**src/rtl/imem_stream_loader.sv**
```systemverilog
// ---------------------------------------------------------------------------
// imem_stream_loader
//
// Instruction-memory responder for the LEGLite CPU. The CPU fetches from an
// internal array of 16-bit words. A byte-stream valid/ready port fills the
// array. While a load is in progress the CPU is held in reset. It is released
// when the last word has been written.
//
// Stream format: a 16-bit big-endian word count N, then N words. Each word is
// sent high byte first. Words beyond DEPTH are consumed but discarded.
//
// Ports
//   clock        single clock, rising edge
//   reset        synchronous, active-low
//   imemaddr     CPU fetch byte address (bit 0 ignored)
//   imemrdata    combinational instruction word (0 unless in RUN and in range)
//   ld_data      load stream byte
//   ld_valid     ld_data valid
//   ld_ready     byte accepted this cycle (1 in every state except RUN)
//   ld_start     single-cycle reload request, honoured only in RUN
//   cpu_reset    registered active-high reset to the CPU
//   ld_busy      load FSM not in RUN
//   ld_done      sticky: the last load completed
//   ld_error     sticky: the last header count exceeded DEPTH
//   words_loaded words written by the current/last load, saturating at DEPTH
// ---------------------------------------------------------------------------
module imem_stream_loader #(
  parameter int DEPTH = 128,
  parameter int AW    = 7
) (
  input  logic          clock,
  input  logic          reset,
  input  logic [15:0]   imemaddr,
  output logic [15:0]   imemrdata,
  input  logic [7:0]    ld_data,
  input  logic          ld_valid,
  output logic          ld_ready,
  input  logic          ld_start,
  output logic          cpu_reset,
  output logic          ld_busy,
  output logic          ld_done,
  output logic          ld_error,
  output logic [AW:0]   words_loaded
);

  localparam logic [2:0] S_HDR_HI = 3'd0;
  localparam logic [2:0] S_HDR_LO = 3'd1;
  localparam logic [2:0] S_DAT_HI = 3'd2;
  localparam logic [2:0] S_DAT_LO = 3'd3;
  localparam logic [2:0] S_RUN    = 3'd4;

  localparam logic [AW:0] L_DEPTH   = (AW + 1)'(DEPTH);
  localparam logic [15:0] L_DEPTH16 = 16'(DEPTH);

  logic [2:0]  r_state;
  logic [15:0] r_n;          // header word count
  logic [15:0] r_rcv;        // words received so far, including discarded ones
  logic [7:0]  r_hi;         // latched high byte of the word in flight
  logic [AW:0] r_ptr;        // write pointer; doubles as words_loaded
  logic        r_cpu_reset;
  logic        r_done;
  logic        r_error;
  logic [15:0] r_mem [DEPTH];

  logic [2:0]  w_next_state;
  logic        w_xfer;
  logic [15:0] w_hdr_n;
  logic        w_last_word;
  logic        w_ptr_in_range;
  logic        w_addr_in_range;
  logic        w_unused_addr_lsb;

  assign ld_ready     = (r_state != S_RUN);
  assign ld_busy      = (r_state != S_RUN);
  assign cpu_reset    = r_cpu_reset;
  assign ld_done      = r_done;
  assign ld_error     = r_error;
  assign words_loaded = r_ptr;

  assign w_xfer         = ld_valid & ld_ready;
  // Full header count as it will be once the low byte lands this cycle.
  assign w_hdr_n        = {r_n[15:8], ld_data};
  assign w_last_word    = ((r_rcv + 16'd1) == r_n);
  assign w_ptr_in_range = (r_ptr < L_DEPTH);

  // Byte lane of a 16-bit instruction fetch carries no information here.
  assign w_unused_addr_lsb = imemaddr[0];

  // NOTE: every combinational output gets a default before the case so no
  // path leaves it unassigned, which would otherwise infer a latch.
  always_comb begin
    w_next_state = r_state;
    case (r_state)
      S_HDR_HI: if (w_xfer) w_next_state = S_HDR_LO;
      S_HDR_LO: if (w_xfer) w_next_state = (w_hdr_n == 16'd0) ? S_RUN : S_DAT_HI;
      S_DAT_HI: if (w_xfer) w_next_state = S_DAT_LO;
      S_DAT_LO: if (w_xfer) w_next_state = w_last_word ? S_RUN : S_DAT_HI;
      S_RUN:    if (ld_start) w_next_state = S_HDR_HI;
      default:  w_next_state = S_HDR_HI;
    endcase
  end

  // NOTE: state registers use non-blocking assignments so every register
  // samples the pre-edge values of its neighbours, independent of order.
  always_ff @(posedge clock) begin
    if (!reset) begin
      r_state     <= S_HDR_HI;
      r_cpu_reset <= 1'b1;
      r_done      <= 1'b0;
      r_error     <= 1'b0;
      r_n         <= 16'd0;
      r_rcv       <= 16'd0;
      r_hi        <= 8'd0;
      r_ptr       <= '0;
    end else begin
      r_state     <= w_next_state;
      // Registered from the next state so the CPU enters reset on the very
      // edge that leaves RUN and is released on the edge that enters it.
      r_cpu_reset <= (w_next_state != S_RUN);
      case (r_state)
        S_HDR_HI: if (w_xfer) r_n[15:8] <= ld_data;
        S_HDR_LO: begin
          if (w_xfer) begin
            r_n[7:0] <= ld_data;
            if (w_hdr_n == 16'd0)      r_done  <= 1'b1;
            if (w_hdr_n > L_DEPTH16)   r_error <= 1'b1;
          end
        end
        S_DAT_HI: if (w_xfer) r_hi <= ld_data;
        S_DAT_LO: begin
          if (w_xfer) begin
            if (w_ptr_in_range) r_ptr <= r_ptr + 1'b1;
            r_rcv <= r_rcv + 16'd1;
            if (w_last_word) r_done <= 1'b1;
          end
        end
        S_RUN: begin
          if (ld_start) begin
            r_done  <= 1'b0;
            r_error <= 1'b0;
            r_ptr   <= '0;
            r_n     <= 16'd0;
            r_rcv   <= 16'd0;
          end
        end
        default: ;
      endcase
    end
  end

  // NOTE: the word array has no reset; program contents must survive both
  // reset and reloads, and a reset port would block RAM inference.
  always_ff @(posedge clock) begin
    if (reset && (r_state == S_DAT_LO) && w_xfer && w_ptr_in_range)
      r_mem[r_ptr[AW-1:0]] <= {r_hi, ld_data};
  end

  assign w_addr_in_range = (imemaddr[15:AW+1] == '0);
  assign imemrdata = ((r_state == S_RUN) && w_addr_in_range) ?
                     r_mem[imemaddr[AW:1]] : 16'h0000;

endmodule

```
**config.mk**
```make
export PLATFORM = asap7
export DESIGN_NAME = imem_stream_loader
export DESIGN_NICKNAME = d
export VERILOG_FILES = /design/src/rtl/imem_stream_loader.sv
export SDC_FILE = /design/constraint.sdc
export NUM_CORES = 2
export LEC_CHECK = 0
export BUFFER_PORTS_ARGS = -buffer_cell BUFx3_ASAP7_75t_R
export CORE_UTILIZATION = 50
export CORNER = WC
export CTS_BUF_LIST = BUFx4_ASAP7_75t_R BUFx8_ASAP7_75t_R
export CTS_CLUSTER_SIZE = 10
export DETAILED_ROUTE_END_ITERATION = 8
export PLACE_DENSITY = 0.67
export SKIP_LAST_GASP = 1
export SLEW_MARGIN = 25
export SYNTH_ARGS = -nofsm -noshare
export SYNTH_HDL_FRONTEND = slang
export SYNTH_SLANG_ARGS = --single-unit
```
**constraint.sdc**
```tcl
# times in ps, capacitances in fF
create_clock -name clock -period 585 [get_ports clock]
set_input_delay 29.25 -clock clock [delete_from_list [all_inputs] [get_ports clock]]
set_output_delay 29.25 -clock clock [all_outputs]
set_load 1 [all_outputs]
```
==> flow_metrics.tcl <==
set metrics [dict create \
    crit_fanout 2 \
    largest_net_degree_at_the_start_of_global_routing 62 \
    number_of_drc_violations_after_detailed_routing 0 \
    groute.usage.overall_pct 15.3 \
    grt_overflow_total 0 \
    final.period_utilization_pct 126 \
    dp_wirelength_um 29000 \
    synth_sequential_area_ratio_pct 41.8 \
    placement_rows 200 \
    ys_async_sr_fraction_pct 0 \
    grt_pass1_wl_um 59300 \
    leakage_nw 23400 \
    vias 108586 \
    width_of_the_die_um 56.1 \
    rsz0062_at_grt "true" \
    critPathRequiredTime_ps 556 \
    final_net_count 11797 \
    final.fill_count 14538 \
    detail_route.wirelength.m2_um 14400 \
    io_pins 57 \
    drive_above_1_share_pct 41.7 \
    switching_share_pct 22.6 \
    route.detailed.vias_per_inst 8.64 \
    insertedDiodeCount 0 \
    wl_per_cell_um 3.34 \
    timing.reg2reg.setup_slack_ps -56 \
    cpLargestDelayFamily "compound AO/OA/AOI/OAI gates" \
    cts.path.max_buffers 4 \
    synth_compound_gate_area_share_pct 28.7 \
    finalInstanceArea_sq_um 1600 \
    post_synth_num_cell_types 41 \
    dominantRegCellSynth "DFFHQNx1_ASAP7_75t_R" \
    cts.reportedPaths.clkPinSlew_ps 21 \
    postLayoutSetupSlackWorst_ps -153 \
    hp-class "primary input to flop" \
    timing.critical_path.to_type "output port" \
    slowest_delay_ps 86 \
    final.min_clock_period_ps 738 \
    critical_path_buf_inv_count 1 \
    yosys.area_share.adder_pct 0 \
    syn-num-nets 11382 \
    cp_data_arrival_time_ps 709 \
    m4WireLength_um 5710 \
    post_dp_cell_area_sq_um 1510 \
    final_antenna_net_count 0 \
    finalSetupViolCount 957 \
    layout.core_utilization_pct 54.8 \
    buffer_ports.inserted 55 \
    clock.fmax_mhz 1350 \
    number_of_global_route_vias_before_repair 93891 \
    gp_congestion 0.625 \
    ys_seq_elements 2102 \
    synth_comb_area_leader "compound AO/OA/AOI/OAI gates" \
    pwr_density_cell_nw_per_um2 4310 \
    ys_warn_count 1 \
    status "complete, but fails checks" \
    detail_route.wirelength_um 42000 \
    die_footprint_sq_um 3150 \
    final_hold_viol_count 0 \
    drt-pass1-iter-count 6 \
    commonest_non_fill_non_tap_cells_in_the_layout "2093 x DFFHQNx1_ASAP7_75t_R, 1732 x NAND2x1_ASAP7_75t_R, 1355 x OA21x2_ASAP7_75t_R, 844 x AOI21x1_ASAP7_75t_R, 810 x AND2x2_ASAP7_75t_R" \
    violations "setup timing" \
    fin_skew_ps 13.4 \
    layout.cells.most_common "DFFHQNx1_ASAP7_75t_R" \
    cts_inserted_buffers 272 \
    clock_root_buffer_master "BUFx8_ASAP7_75t_R" \
    crit_path_cell_trace "NAND2x1 -> OA211x2 -> OA21x2 -> OR4x1 -> AO33x2 -> OR3x1 -> AO221x1 -> BUFx3" \
    synth_area_sq_um 1470 \
    clock_tree_from_tritoncts "done" \
    relative_contribution_of_the_clock_network_to_total_power_pct 43.2 \
    synth_area_per_cell_sq_um 0.129 \
    clkSinkCount 2102 \
    timing.max_slew.rel_slack_pct 4.22 \
    seqPwrFrac_pct 49.1 \
    die_span_y_um 56.1 \
    max_slew.worst_pin.slew_ps 306 \
    startpoint_type_of_the_worst_setup_path "flop" \
    drt_iter0_markers 2194 \
    syn-instance-count 11354 \
    critPathKind "flop to output port" \
    floorplan.initialDensity_pct 50.2 \
    yosys.area_share.simple_pct 21.5 \
    area_delta_synth_final_pct 9.13 \
    crit_slowest_cell "DFFHQNx1_ASAP7_75t_R" \
    comb_power_share_pct 7.7 \
    dr_wl_m3_um 20500 \
    clock_latency_ps 184 \
    worst_ir_drop_vdd_v 0.00276 \
    synth_xor_area_share_pct 0.264 \
    timing.max_cap.violations 0 \
    core_region_area_sq_um 2920 \
    p_switching_mw 1.56 \
    h-tree-depth 5 \
    intPower_mw 5.31 \
    final_max_slew_viol_count 0 \
]
cells by family after synthesis:
kind of cell | Yosys count
xor gates and xnor gates | 24
and+or+nand+nor | 3558
AOI/OAI and AO/OA | 3875
DFF | 2102
buffers and inverters | 1795
layout make-up:
class | count | area, sq um | share of cell area (%)
clock inverters | 27 | 2.45 | 0.153
multi-input cells | 7461 | 743 | 46.5
repair buffers | 1220 | 123 | 7.70
clock buffers | 437 | 68.1 | 4.26
flip-flops and latches | 2102 | 613 | 38.4
well taps | 602 | 17.6 | 1.10
inverters | 712 | 31.5 | 1.97
worst reg2reg max path, stage delays in order (launching register included):
cell and delay, ps:
DFFHQNx1_ASAP7_75t_R 87, BUFx6f_ASAP7_75t_R 38, BUFx6f_ASAP7_75t_R 26, BUFx4f_ASAP7_75t_R 25
BUFx6f_ASAP7_75t_R 24, OR5x2_ASAP7_75t_R 105, NOR2x2_ASAP7_75t_R 52, AND3x4_ASAP7_75t_R 58
BUFx12f_ASAP7_75t_R 31, BUFx12f_ASAP7_75t_R 59, NAND2x1_ASAP7_75t_R 16, BUFx6f_ASAP7_75t_R 37
AND2x2_ASAP7_75t_R 36, AOI21x1_ASAP7_75t_R 17
cells in the mapped netlist, types with 5 or more instances:
master | count | area (sq um)
AND2x2_ASAP7_75t_R | 817 | 71.5
OR4x1_ASAP7_75t_R | 165 | 16.8
NAND2x1_ASAP7_75t_R | 1739 | 152
OAI21x1_ASAP7_75t_R | 16 | 1.87
BUFx2_ASAP7_75t_R | 986 | 71.9
NOR2x1_ASAP7_75t_R | 109 | 9.54
NAND2x2_ASAP7_75t_R | 8 | 1.17
OR5x1_ASAP7_75t_R | 5 | 0.583
AO21x1_ASAP7_75t_R | 684 | 59.8
AO222x2_ASAP7_75t_R | 9 | 1.57
AO32x1_ASAP7_75t_R | 18 | 2.10
INVx1_ASAP7_75t_R | 708 | 31.0
AO22x1_ASAP7_75t_R | 8 | 1.05
AND4x1_ASAP7_75t_R | 25 | 2.55
OR3x1_ASAP7_75t_R | 109 | 9.54
OA211x2_ASAP7_75t_R | 781 | 91.1
AOI211x1_ASAP7_75t_R | 88 | 15.4
AO33x2_ASAP7_75t_R | 13 | 1.90
BUFx6f_ASAP7_75t_R | 6 | 0.875
AO221x1_ASAP7_75t_R | 27 | 3.94
AO31x2_ASAP7_75t_R | 7 | 1.63
DFFHQNx1_ASAP7_75t_R | 2102 | 613
BUFx3_ASAP7_75t_R | 90 | 7.87
OA21x2_ASAP7_75t_R | 1355 | 138
OR2x2_ASAP7_75t_R | 211 | 18.5
AOI21x1_ASAP7_75t_R | 844 | 98.4
AND3x1_ASAP7_75t_R | 353 | 30.9
AND5x1_ASAP7_75t_R | 6 | 0.700
XNOR2x2_ASAP7_75t_R | 23 | 3.69
OA33x2_ASAP7_75t_R | 21 | 3.06
repair_timing:
item / 4_1_cts / 5_1_grt
setup buffers: 39 / 47
endpoints found under the setup margin: 194 / 410
hold buffers: 48 / 0
hold endpoints to repair: 659 / 0
pin swaps: 48 / 30
gates cloned: 4 / 13
power groups by stage:
stage | Sequential (mW) | Clock [mW] | Combinational, mW
floorplan | 3.49 | 0 | 0.370
global placement | 3.50 | 0 | 0.511
detailed placement | 3.50 | 0 | 0.513
CTS | 3.39 | 2.97 | 0.521
global route | 3.38 | 3.10 | 0.544
finish | 3.39 | 2.98 | 0.532
final timing paths:
path,startpoint,end,cells after the start
setup / recovery,r_mem[47][1]$_DFFE_PP_,imemrdata[1],8
setup reg to reg,r_state[1]$_SDFF_PN0_,r_mem[68][8]$_DFFE_PP_,13
hold / removal,reset,words_loaded[1]$_SDFFE_PN0P_,7
hold reg to reg,r_mem[78][10]$_DFFE_PP_,r_mem[78][10]$_DFFE_PP_,1
stage by stage:
stage / instances / setup TNS [ps] / total power [mW] / hold WS (ps) / setup WS, ps
floorplan: 11354 / 0 / 3.86 / 50.5 / 19.2
global placement: 11941 / -1161 / 4.01 / 71.1 / -99.6
detailed placement: 11941 / -1330 / 4.01 / 70.6 / -101
CTS: 12496 / -2465 / 6.88 / 1.43 / -168
global route: 12561 / -33051 / 7.02 / 5.75 / -179
finish: 12561 / -20584 / 6.90 / 23.2 / -153
per-layer routing:
layer / share of wire, % / GRT usage, %
M2: 34 / 34.9
M3: 49 / 31.6
M4: 14 / 4.68
M5: 3.2 / 3.35
M6: 0.067 / 0
M7: 0.012 / 0
flip-flops by register name, summed over array words and instances (netlist names):
register,flops
r_n,16
ld_done,1
r_rcv,16
cpu_reset,1
words_loaded,8
r_state,3
r_hi,8
ld_error,1
r_mem,2048
(Power assumes the default switching activity.)
